<file path="src/rtl/qam_sched_pkg.sv">
// Shared constants and state encoding for the QAM-16 burst scheduler.
package qam_sched_pkg;

  localparam int unsigned DEF_CNT_W  = 32;
  localparam int unsigned DEF_LEN_W  = 16;
  localparam int unsigned DEF_SYM_W  = 4;
  localparam int unsigned UCNT_W     = 16;

  typedef enum logic [1:0] {
    ST_IDLE = 2'd0,
    ST_RUN  = 2'd1,
    ST_GAP  = 2'd2,
    ST_DONE = 2'd3
  } state_t;

endpackage

</file>
<file path="src/rtl/qam_tick_counter.sv">
// Loadable terminal-count counter; shared between symbol-period timing and gap countdown.
module qam_tick_counter #(
  parameter int unsigned W = 32
) (
  input  logic         clk,
  input  logic         rst,
  input  logic         clear,
  input  logic         en,
  input  logic [W-1:0] terminal,
  output logic         tick_c
);

  logic [W-1:0] cnt;

  assign tick_c = en && (cnt == terminal);

  // Wraps to zero on terminal count so the next period starts immediately
  always_ff @(posedge clk) begin
    if (rst || clear) begin
      cnt <= '0;
    end else if (en) begin
      cnt <= tick_c ? '0 : cnt + W'(1);
    end
  end

endmodule

</file>
<file path="src/rtl/qam_burst_scheduler.sv">
// Timed-burst QAM-16 symbol scheduler between mapper FIFO and modulator.
// Optional QAM_SCHED_UNDERFLOW_CNT_EN adds a saturating underflow_cnt output.
module qam_burst_scheduler
  import qam_sched_pkg::*;
#(
  parameter int unsigned CNT_W = DEF_CNT_W,
  parameter int unsigned LEN_W = DEF_LEN_W,
  parameter int unsigned SYM_W = DEF_SYM_W
) (
  input  logic             clk,
  input  logic             rst,
  input  logic [CNT_W-1:0] cfg_period,
  input  logic [LEN_W-1:0] cfg_burst_len,
  input  logic [CNT_W-1:0] cfg_gap,
  input  logic             cfg_repeat,
  input  logic             start,
  input  logic             abort,
  input  logic [SYM_W-1:0] s_sym,
  input  logic             s_valid,
  output logic             s_ready,
  output logic [SYM_W-1:0] m_sym,
  output logic             m_valid,
  output logic             underflow,
  output logic             busy,
  output logic             done
`ifdef QAM_SCHED_UNDERFLOW_CNT_EN
  ,
  output logic [UCNT_W-1:0] underflow_cnt
`endif
);

  state_t           state, next_state;
  logic [CNT_W-1:0] period_q, gap_q, terminal_c;
  logic [LEN_W-1:0] len_q, sym_cnt;
  logic             repeat_q;
  logic             tick_c, slot_c, last_c, start_ok_c;
  logic             cnt_en_c, cnt_clear_c;

  assign start_ok_c = (state == ST_IDLE) && start && !abort;
  assign slot_c     = (state == ST_RUN) && tick_c && !abort;
  assign last_c     = (sym_cnt == len_q - LEN_W'(1));
  assign s_ready    = slot_c;

  qam_tick_counter #(.W(CNT_W)) u_tick (
    .clk      (clk),
    .rst      (rst),
    .clear    (cnt_clear_c),
    .en       (cnt_en_c),
    .terminal (terminal_c),
    .tick_c   (tick_c)
  );

  always_ff @(posedge clk) begin
    if (rst) begin
      state <= ST_IDLE;
    end else begin
      state <= next_state;
    end
  end

  always_comb begin
    next_state  = state;
    cnt_en_c    = (state == ST_RUN) || (state == ST_GAP);
    terminal_c  = (state == ST_GAP) ? gap_q - CNT_W'(1) : period_q - CNT_W'(1);
    if (abort) begin
      next_state = ST_IDLE;
    end else begin
      unique case (state)
        ST_IDLE: if (start_ok_c) next_state = (cfg_burst_len == '0) ? ST_DONE : ST_RUN;
        ST_RUN: begin
          if (slot_c && last_c) begin
            if (!repeat_q)          next_state = ST_DONE;
            else if (gap_q != '0)   next_state = ST_GAP;
          end
        end
        ST_GAP:  if (tick_c) next_state = ST_RUN;
        ST_DONE: next_state = ST_IDLE;
        default: next_state = ST_IDLE;
      endcase
    end
    // Each state entry restarts the shared counter from zero
    cnt_clear_c = (next_state != state) || !cnt_en_c;
  end

  always_ff @(posedge clk) begin
    if (rst) begin
      period_q <= CNT_W'(1);
      gap_q    <= '0;
      len_q    <= '0;
      repeat_q <= 1'b0;
    end else if (start_ok_c) begin
      period_q <= (cfg_period == '0) ? CNT_W'(1) : cfg_period;
      gap_q    <= cfg_gap;
      len_q    <= cfg_burst_len;
      repeat_q <= cfg_repeat;
    end
  end

  // Slot counter: underflow slots still consume a position in the burst
  always_ff @(posedge clk) begin
    if (rst) begin
      sym_cnt <= '0;
    end else if (slot_c) begin
      sym_cnt <= last_c ? '0 : sym_cnt + LEN_W'(1);
    end else if (abort || (state != ST_RUN)) begin
      sym_cnt <= '0;
    end
  end

  always_ff @(posedge clk) begin
    if (rst) begin
      m_valid   <= 1'b0;
      m_sym     <= '0;
      underflow <= 1'b0;
      done      <= 1'b0;
      busy      <= 1'b0;
    end else begin
      m_valid   <= slot_c;
      underflow <= slot_c && !s_valid;
      if (slot_c) begin
        m_sym <= s_valid ? s_sym : '0;
      end
      done      <= (state == ST_DONE) && !abort;
      busy      <= (next_state != ST_IDLE);
    end
  end

`ifdef QAM_SCHED_UNDERFLOW_CNT_EN
  always_ff @(posedge clk) begin
    if (rst || start_ok_c) begin
      underflow_cnt <= '0;
    end else if (underflow && (underflow_cnt != '1)) begin
      underflow_cnt <= underflow_cnt + UCNT_W'(1);
    end
  end
`endif

endmodule

</file>
<file path="config.mk">
export PLATFORM = ihp-sg13g2
export DESIGN_NAME = qam_burst_scheduler
export DESIGN_NICKNAME = d
export VERILOG_FILES = /design/src/rtl/qam_sched_pkg.sv /design/src/rtl/qam_tick_counter.sv /design/src/rtl/qam_burst_scheduler.sv
export SDC_FILE = /design/constraint.sdc
export NUM_CORES = 1
export LEC_CHECK = 0
export BUFFER_PORTS_ARGS = -buffer_cell sg13g2_buf_2
export CORE_UTILIZATION = 48
export DETAILED_ROUTE_END_ITERATION = 7
export HOLD_SLACK_MARGIN = 0.08
export PLACE_DENSITY = 0.68
export SLEW_MARGIN = 30
export SYNTH_ARGS = -nofsm -noshare
export SYNTH_HDL_FRONTEND = slang
export SYNTH_SLANG_ARGS = --single-unit
</file>
<file path="constraint.sdc">
create_clock -name clk -period 2.55 [get_ports clk]
set_input_delay 0.1275 -clock clk [delete_from_list [all_inputs] [get_ports clk]]
set_output_delay 0.1275 -clock clk [all_outputs]
set_load 0.02 [all_outputs]
</file>
==> results.yml, run 1 <==
outcome:
  outcome: "finished with violations"
  violations: "max-fanout violations, negative setup slack"
clock_tree:
  htree_num_levels: 5
  cts_buffers: 49
  cts_root_buffer: "buf_8"
  cts.path.max_buffers: 3
  clkLatencyLatePin_ns: 0.37
  path_clk_slew_ns: 0.03
  cts_tree: "done"
  clock-sinks: 139
sta:
  maxSlewHeadroom: 0.8517
  worstMarginPinSlew_ns: 0.3720
  setup_viol: 2
  fanout_violations: 1
  rsz0062_at_grt: "true"
  drv_slew: 0
  final-hold-violation-count: 0
  worst_slack_ns: -0.01276
  finClkSkew_ns: 0.007661
  fmax_mhz: 390.2
  fin_crit_sh: 1.005
  finalCriticalPeriod_ns: 2.563
detailed_routing:
  wl_per_cell_um: 23.87
  initialDrtViolationCount: 353
  num_vias: 8180
  antenna_left: 0
  drc_errors: 0
  drt-pass1-iter-count: 5
  wirelength_um: 34970
  routed_via_density: 5.584
worst_setup_path:
  startpoint: "state[0]$_SDFF_PP0_"
  cp.arrival_ns: 2.81
  reg2reg_depth: 16
  crit_buf_inv: 5
  cpMostUsedCell: "buf_1"
  crit_path_end_kind: "register"
  worstPathCellList: "nand2b_2 > buf_8 > buf_16 > buf_1 > mux2_1 > xnor2_1 > xnor2_1 > nand4_1 > a22oi_1 > buf_1 > nand4_1 > or4_1 > buf_1 > mux2_1 > a21o_1 > nand3_1"
  worstSetupStartpointType: "register"
  r2r_slack_ns: -0.01
  slowest_stage: "or4_1"
  required_ns: 2.79
  r2r-start: "state[0]$_SDFF_PP0_"
  slowest_delay_ns: 0.30
  path_max_fanout: 8
  path_delay_family: "simple AND/OR/NAND/NOR gates"
  criticalPathCategory: "register to register"
  r2r_end: "busy$_SDFF_PP0_"
min_path:
  hold_path_class: "primary input to register"
  hp-start: "abort"
  min_to: "done$_SDFF_PP0_"
  holdPathStages: 3
floorplanning:
  die_x_um: 215.9
  well_tap_count: 0
  dieArea_um2: 46600
  rows: 47
  start_util: 0.4897
  core_um2: 32060
  io_pins: 99
  die_h_um: 215.9
synth:
  synth.cell_area_um2: 15700
  synthCells: 1037
  yosys_warnings: 1
  synth_cell_types: 38
  ys_seq_area_frac: 0.4337
  synthFlopType: "dfrbpq_1"
  ys_seq_elements: 139
  syn_avg_cell_area_um2: 15.14
layout:
  area_growth_pct: 34.92
  n_antenna_cell: 0
  design_area_um2: 21180
  fin_util: 0.6607
  final_nets: 1546
  drive_gt1_frac: 0.1406
global_routing:
  grt_usage: 0.09964
  overflow: 0
  grt_max_degree: 17
  grt_pass1_wl_um: 53490
  antenna_found_initial: 0
  grt_pass1_vias: 8453
power:
  powerDensity_nw_per_um2: 296.8
  ir_worst_vdd_mv: 5.949
  leakagePower_uw: 0.8269
place:
  globalplace.congestion: 0.5773
  port_buffers: 98
  placedInstanceArea_um2: 17500
  dp_hpwl_um: 25670
run:
  cap_violations: 0
-- state kept, by name, summed over array words and instances (netlist names) --
name,cells
m_sym,4
sym_cnt,16
underflow,1
period_q,32
u_tick.cnt,32
len_q,16
busy,1
done,1
repeat_q,1
state,2
gap_q,32
m_valid,1
-- through the flow --
| step | hold WS, ns | setup slack, ns | std cells | TNS, ns | power [µW] |
|---|---|---|---|---|---|
| CTS | 0.08280 | 0.001235 | 1429 | 0 | 6252 |
| floorplan | 0.1862 | 0.2390 | 1175 | 0 | 3362 |
| global route | 0.08057 | -0.1577 | 1465 | -4.484 | 6467 |
| detailed placement | 0.2892 | -0.007778 | 1273 | -0.009813 | 3495 |
| finish | 0.08750 | -0.01276 | 1465 | -0.01377 | 6287 |
| global placement | 0.2847 | 0.05782 | 1273 | 0 | 3488 |
-- tightest hold or removal path: cells and delay by family --
family                 cells  cell delay [ns]
AND/OR/NAND/NOR            2             0.21
buffers and inverters      1             0.07
-- layout by cell type (no fill, tap or decap), types with 18 or more instances in the layout --
cell type,n
buf_8,42
dlygate4sd3_1,88
o21ai_1,33
xor2_1,45
nor2_1,94
nor4_1,23
buf_1,86
nand4_1,28
buf_2,106
xnor2_1,47
nand3_1,25
nor3_1,27
mux2_1,49
inv_1,40
and2_1,18
buf_16,19
tiehi,139
nand2_1,193
a21oi_1,94
dfrbpq_1,138
-- report_power, final --
| part | switching, µW | total, µW | internal, µW |
|---|---|---|---|
| combinational | 271 | 551 | 280 |
| clock | 801 | 2670 | 1870 |
| sequential | 39.0 | 3060 | 3030 |
-- synth_stat cells (4+ instances only) --
cell / instances / share of area
nand2_1: 194 / 0.090
dfrbpq_1: 139 / 0.43
nor2_1: 100 / 0.046
a21oi_1: 96 / 0.055
mux2_1: 53 / 0.061
buf_1: 50 / 0.023
xnor2_1: 47 / 0.043
xor2_1: 45 / 0.042
o21ai_1: 33 / 0.019
inv_1: 30 / 0.010
nand4_1: 28 / 0.019
nor3_1: 28 / 0.016
nor4_1: 26 / 0.018
nand3_1: 25 / 0.014
and2_1: 18 / 0.010
nand2b_1: 14 / 0.0081
nor2b_1: 13 / 0.0075
or2_1: 13 / 0.0075
a21o_1: 10 / 0.0081
a22oi_1: 10 / 0.0069
buf_2: 9 / 0.0052
nand3b_1: 8 / 0.0065
buf_4: 7 / 0.0065
or4_1: 7 / 0.0065
or3_1: 6 / 0.0049
and3_1: 5 / 0.0040
and4_1: 4 / 0.0037
-- cell families (layout without fill, tap and decap cells) --
kind of cell	after synthesis	in the layout	share of synthesized area
AO/OA/AOI/OAI	156	156	0.09600
AND/OR/NAND/NOR	494	494	0.2684
XOR/XNOR	92	92	0.08505
other	1	139	0.0004622
flip-flops	139	139	0.4337
multiplexers	55	55	0.06379
buffers and inverters	100	390	0.05258
-- final cells by class --
cell class	count	area, µm²
tie	139	1009
clock buffer	49	1504
timing repair buffer	300	3487
clock inverter	11	59.88
multi-input combinational	797	8145
inverter	30	168.7
sequential	139	6811
fill	1556	10880
-- what timing repair did --
item                                    CTS  global route
endpoints found under the setup margin    6            50
resized for setup                         7            47
setup buffers                             8            37
pin swaps                                 3            39
hold buffers                             88             0
endpoints found under the hold margin    86             0
-- metal layers --
metal   global-route usage  share of wire  routed length [µm]  vias to the layer above
Metal1                   -              -                   -                     4316
Metal2              0.2234           0.49               17140                     3691
Metal3              0.1772           0.48               16840                      171
Metal4            0.001804          0.028                 969                        2
Metal5                   0        0.00049                  17                        -
-- how the worst max path moves through the flow --
stage | end | cells after the start
final | busy$_SDFF_PP0_ | 16
after detailed placement | m_sym[2]$_SDFFE_PP0P_ | 12
after floorplan | sym_cnt[13]$_SDFFE_PP0P_ | 16
after CTS | s_ready | 15
after global placement | m_sym[1]$_SDFFE_PP0P_ | 12
after global routing | busy$_SDFF_PP0_ | 16
Power figures use the tool's default switching activity.
==> inputs of run 2 (changes only) <==
BUFFER_PORTS_ARGS = not set   (was -buffer_cell sg13g2_buf_2)
DONT_BUFFER_PORTS = 1   (was not set)
GPL_TIMING_DRIVEN = 0   (was not set)
PLACE_DENSITY = not set   (was 0.68)
==> run 2 against run 1 <==
- the flow still finishes with violations (max-fanout violations, negative setup slack)
- flip-flop and latch count stayed put
- cell area is 0.64% lower
- cell count is 3.1% lower
- critical path depth is 1 higher
- power is 0.17% lower
==> results.yml, run 2 (synthesized netlist as in run 1, its figures left out) <==
layout:
  drive_gt1_frac: 0.08732
  mostFrequentLayoutCell: "nand2_1"
  top_regs: "gap_q: 32 flops, period_q: 32 flops, u_tick.cnt: 32 flops"
  regArea_um2: 6813
  multi_input_area_um2: 8145
  fillers: 1558
  final_cells: 1420
  fin_util: 0.6565
  final_nets: 1501
  design_area_um2: 21050
  n_antenna_cell: 0
  area_growth_pct: 34.05
  layout_common_cells: "193 x nand2_1, 139 x tiehi, 137 x dfrbpq_1, 122 x buf_1, 99 x nor2_1"
clock_tree:
  clkLatencyLatePin_ns: 0.38
  cts.path.max_buffers: 3
  htree_num_levels: 5
  clock-sinks: 139
  cts_root_buffer: "buf_8"
  cts_tree: "done"
  path_clk_slew_ns: 0.03
  cts_buffers: 49
global_routing:
  overflow: 0
  antenna_found_initial: 0
  grt_pass1_wl_um: 55530
  grt_pass1_vias: 8280
  grt_max_degree: 17
  grt_usage: 0.1051
worst_setup_path:
  r2r_end: "m_sym[1]$_SDFFE_PP0P_"
  crit_buf_inv: 9
  r2r-start: "state[0]$_SDFF_PP0_"
  required_ns: 2.42
  worstPathCellList: "nand2b_2 > buf_8 > mux2_1 > buf_1 > buf_1 > buf_1 > buf_1 > buf_1 > buf_1 > o21ai_1 > xnor2_1 > nor2_1 > and4_1 > and4_1 > nand4_1 > buf_2 > inv_4"
  crit_path_end_kind: "output port"
  path_max_fanout: 8
  cp.arrival_ns: 2.52
  path_delay_family: "simple AND/OR/NAND/NOR gates"
  slowest_delay_ns: 0.26
  cpMostUsedCell: "buf_1"
  slowest_stage: "nand4_1"
  r2r_slack_ns: -0.01
  cp_num_cells: 17
  reg2reg_depth: 17
  worstSetupStartpointType: "register"
  criticalPathCategory: "register to output port"
sta:
  worstMarginPinSlew_ns: 0.3705
  fin_crit_sh: 1.038
  final-hold-violation-count: 0
  maxSlewHeadroom: 0.8523
  fanout_violations: 1
  rsz0062_at_grt: "true"
  finClkSkew_ns: 0.01456
  fmax_mhz: 377.9
  setup_viol: 4
  worst_slack_ns: -0.09619
  drv_slew: 0
  finalCriticalPeriod_ns: 2.646
floorplanning:
  die_x_um: 215.9
  core_um2: 32060
  rows: 47
  die_h_um: 215.9
  well_tap_count: 0
  dieArea_um2: 46600
  io_pins: 99
  start_util: 0.4897
power:
  ir_worst_vdd_mv: 5.454
  totalPowerFinal_uw: 6277
  power_frac_comb: 0.083
  seqPwrFrac: 0.488
  leakagePower_uw: 0.8395
  p_int_uw: 5152
  powerDensity_nw_per_um2: 298.2
  power_frac_clock: 0.429
  p_sw_frac: 0.1790
  p_switching_uw: 1124
detailed_routing:
  antenna_left: 0
  wl_per_cell_um: 25.64
  num_vias: 8146
  initialDrtViolationCount: 360
  wirelength_um: 36410
  drc_errors: 0
  drt-pass1-iter-count: 4
  routed_via_density: 5.737
outcome:
  outcome: "finished with violations"
  violations: "max-fanout violations, negative setup slack"
run:
  cap_violations: 0
min_path:
  min_to: "period_q[0]$_SDFFE_PP1P_"
  hp-start: "cfg_period[22]"
  holdPathStages: 5
  hold_path_class: "primary input to register"
place:
  globalplace.congestion: 0.5771
  placedInstanceArea_um2: 17000
  dp_cells: 1216
  dp_hpwl_um: 26820
  port_buffers: 0
## run 2: changes by cell type in the layout (fill, tap and decap cells not counted), moves of 5 or more
cell    previous run  this run
buf_8             42        47
buf_16            19        26
nor2_1            94        99
buf_2            106        11
nor2_2             6         1
buf_1             86       122
## run 2: worst max path at each step
stage                             start                       end
CTS                 state[1]$_SDFF_PP0_                   s_ready
global placement    state[0]$_SDFF_PP0_  sym_cnt[10]$_SDFFE_PP0P_
finish              state[0]$_SDFF_PP0_                   s_ready
floorplan           state[0]$_SDFF_PP0_  sym_cnt[13]$_SDFFE_PP0P_
global route        state[0]$_SDFF_PP0_                   s_ready
detailed placement  state[0]$_SDFF_PP0_  sym_cnt[12]$_SDFFE_PP0P_
## run 2: power by group through the flow
stage	registers, µW	clock network, µW	logic [µW]
final	3060	2690	519
after global routing	3070	2820	569
after CTS	3060	2700	484
after detailed placement	3090	0	375
after global placement	3090	0	357
after floorplan	3070	0	292
## run 2: stage by stage
step	setup WS, ns	setup TNS (ns)	hold WS [ns]
finish	-0.09619	-0.1098	0.1166
global route	-0.3111	-3.614	0.1277
CTS	-0.09863	-0.4726	0.08286
detailed placement	-0.7751	-35.58	0.1939
global placement	-0.07064	-0.7594	0.1882
floorplan	0.2390	0	0.1862
## run 2: layout make-up
type                    count  share of cell area
tie cells                 139             0.04793
multi-input cells         797              0.3869
clock inverters            11            0.002845
inverters                  30            0.008017
plain buffers              66             0.03526
repair buffers            189              0.1239
clock buffers              49             0.07146
flip-flops and latches    139              0.3237
## run 2: worst register-to-register path, stage by stage, from the launching register on
cell and delay, ns:
dfrbpq_2 0.18, nand2b_2 0.16, buf_16 0.11, buf_16 0.08, mux2_2 0.15, nand4_1 0.13
buf_4 0.13, nor4_2 0.13, buf_2 0.12, a21oi_2 0.10, nor4_2 0.17, buf_1 0.10
nand4_1 0.10, or4_1 0.21, buf_8 0.10, nor2_1 0.19, nand3_1 0.14, a21oi_1 0.13
## run 2: what timing repair did
action / in CTS / in global routing
resized for setup: 48 / 39
setup endpoints to repair: 58 / 48
endpoints found under the hold margin: 92 / 0
hold buffers: 87 / 0
setup buffers: 34 / 30
pin swaps: 22 / 41
## run 2: per-layer routing
metal   routed length, µm  up-vias  share of wire  GRT usage
Metal4               1242        6          0.034   0.001804
Metal5                 26        -        0.00071          0
Metal3              17610      196           0.48     0.1860
Metal2              17530     3698           0.48     0.2368
Metal1                  -     4246              -          -
==> inputs of run 3 (changes only) <==
--- a/config.mk
+++ b/config.mk
@@ -8,2 +8,3 @@
 export CORE_UTILIZATION = 48
+export CTS_CLUSTER_SIZE = 4
 export DETAILED_ROUTE_END_ITERATION = 7
==> constraint.sdc (replaced) <==
create_clock -name clk -period 2.55 [get_ports clk]
set_input_delay 0.51 -clock clk [delete_from_list [all_inputs] [get_ports clk]]
set_output_delay 0.51 -clock clk [all_outputs]
set_load 0.02 [all_outputs]
==> run 3 against run 2 <==
- the flow still finishes with violations (max-fanout violations, negative setup slack)
- worst setup slack got worse by 0.36 ns
- clock power about the same
- sequential share of layout area up 2.2 points
- wire length fell by 6.1%
- non-clock buffer count down 100
- count of clock-buffer cells in the layout unchanged
- core utilization shrank 4.1 points
- register-to-register slack lost 0.05 ns
- combinational power shrank 19%
- sequential power is essentially flat
- via count is 6.9% lower
==> results.yml, run 3 (synthesized netlist as in run 1, its figures left out) <==
floorplanning:
  die_x_um: 215.9
  well_tap_count: 0
  core_um2: 32060
  rows: 47
  io_pins: 99
  dieArea_um2: 46600
  die_h_um: 215.9
  start_util: 0.4897
place:
  port_buffers: 0
  placedInstanceArea_um2: 17000
  globalplace.congestion: 0.5771
  place_ws_ns: -0.8973
  dp_hpwl_um: 26820
detailed_routing:
  dr_wl_metal3_um: 17260
  wl_per_cell_um: 25.89
  antenna_left: 0
  wirelength_um: 34170
  wl_metal2_um: 16120
  initialDrtViolationCount: 289
  drt-pass1-iter-count: 4
  routed_via_density: 5.746
  num_vias: 7585
  drc_errors: 0
  wl_metal4_um: 789
clock_tree:
  cts.path.max_buffers: 3
  cts_root_buffer: "buf_8"
  path_clk_slew_ns: 0.02
  cts_buffers: 49
  htree_num_levels: 5
  cts_tree: "done"
  cts_hold_buf: 0
  clkLatencyLatePin_ns: 0.38
  clock-sinks: 139
sta:
  hold_ws_ns: 0.1955
  finClkSkew_ns: 0.01196
  setup_viol: 17
  fanout_violations: 1
  worst_slack_ns: -0.4538
  finalCriticalPeriod_ns: 3.004
  maxSlewHeadroom: 0.8458
  fmax_mhz: 332.9
  fin_crit_sh: 1.178
  rsz0062_at_grt: "true"
  drv_slew: 0
  final-hold-violation-count: 0
  worstMarginPinSlew_ns: 0.3866
layout:
  drive_gt1_frac: 0.1227
  top_regs: "gap_q: 32 flops, period_q: 32 flops, u_tick.cnt: 32 flops"
  final_nets: 1401
  area_growth_pct: 25.61
  layout_common_cells: "193 x nand2_1, 139 x tiehi, 137 x dfrbpq_1, 108 x buf_1, 91 x a21oi_1"
  fillers: 1667
  fin_util: 0.6151
  design_area_um2: 19720
  multi_input_area_um2: 8279
  n_antenna_cell: 0
  regArea_um2: 6813
  mostFrequentLayoutCell: "nand2_1"
global_routing:
  grt_max_degree: 17
  grt_usage: 0.1002
  grt_pass1_vias: 7886
  antenna_found_initial: 0
  grt_pass1_wl_um: 52620
  overflow: 0
outcome:
  violations: "max-fanout violations, negative setup slack"
  outcome: "finished with violations"
worst_setup_path:
  crit_buf_inv: 6
  reg2reg_depth: 18
  required_ns: 2.04
  criticalPathCategory: "register to output port"
  worstSetupStartpointType: "register"
  r2r_slack_ns: -0.06
  startpoint: "state[0]$_SDFF_PP0_"
  slowest_stage: "nand4_1"
  path_delay_family: "simple AND/OR/NAND/NOR gates"
  crit_path_end_kind: "output port"
  worstPathCellList: "nand2b_2 > buf_16 > buf_16 > buf_16 > buf_16 > mux2_1 > nand4_1 > nor4_2 > xnor2_1 > nor4_2 > and4_1 > nand4_1 > buf_2 > inv_4"
  path_max_fanout: 6
  cp.arrival_ns: 2.49
  r2r_end: "busy$_SDFF_PP0_"
  r2r-start: "state[0]$_SDFF_PP0_"
  cpMostUsedCell: "buf_16"
  slowest_delay_ns: 0.27
power:
  totalPowerFinal_uw: 6173
  ir_worst_vdd_mv: 5.369
  leakagePower_uw: 0.8897
  powerDensity_nw_per_um2: 313.0
min_path:
  holdPathStages: 1
  hp-start: "s_valid"
  hold_path_class: "primary input to register"
  min_to: "underflow$_SDFF_PP0_"
run:
  cap_violations: 0
==> run 3: power by group <==
part,switching (µW),internal (µW),total [µW]
registers,38.5,3030,3060
logic,239,180,419
clock network,818,1870,2690
total,1100,5080,6170
==> run 3: metal layers <==
metal / track usage / share of wire / up-vias
Metal1: - / - / 4035
Metal2: 0.2173 / 0.47 / 3403
Metal3: 0.1853 / 0.51 / 147
Metal4: 0.0002848 / 0.023 / 0
Metal5: 0 / 0 / -
==> run 3: worst register-to-register path, stage delays in order, from the launching register on <==
cell and delay (ns):
dfrbpq_2 0.18, nand2b_2 0.16, buf_16 0.11, buf_16 0.08, buf_16 0.07, buf_16 0.07, mux2_1 0.14, nand4_1 0.16
nor4_2 0.16, xnor2_1 0.14, nor4_2 0.18, buf_1 0.10, buf_2 0.07, nand4_1 0.08, or4_1 0.27, buf_8 0.11
or2_1 0.12, o21ai_1 0.13, nand3_1 0.14
==> run 3: cell type report <==
cell class,count,share of cell area
multi-input cells,797,0.4198
clock buffers,49,0.07627
flip-flops and latches,139,0.3454
clock inverters,11,0.003036
repair buffers,90,0.05888
tie cells,139,0.05115
plain buffers,65,0.03689
inverters,30,0.008556
==> run 3: worst max path at each step <==
| stage | end | cells past startpoint |
|---|---|---|
| 2_1_floorplan | s_ready | 14 |
| 3_3_place_gp | s_ready | 15 |
| 3_5_place_dp | s_ready | 17 |
| 4_1_cts | s_ready | 15 |
| 5_1_grt | s_ready | 14 |
| 6_report | s_ready | 14 |
==> run 3: timing repair <==
| action | CTS | global route |
|---|---|---|
| pin swaps | 26 | 52 |
| setup buffers | 43 | 20 |
| gates cloned | 0 | 0 |
| endpoints found under the setup margin | 58 | 58 |
| gates resized for setup | 70 | 59 |
==> run 3: stage by stage <==
step / setup TNS (ns) / cells
floorplan: 0 / 1175
global placement: -1.142 / 1175
detailed placement: -35.96 / 1216
CTS: -13.86 / 1309
global route: -7.538 / 1320
finish: -0.7577 / 1320
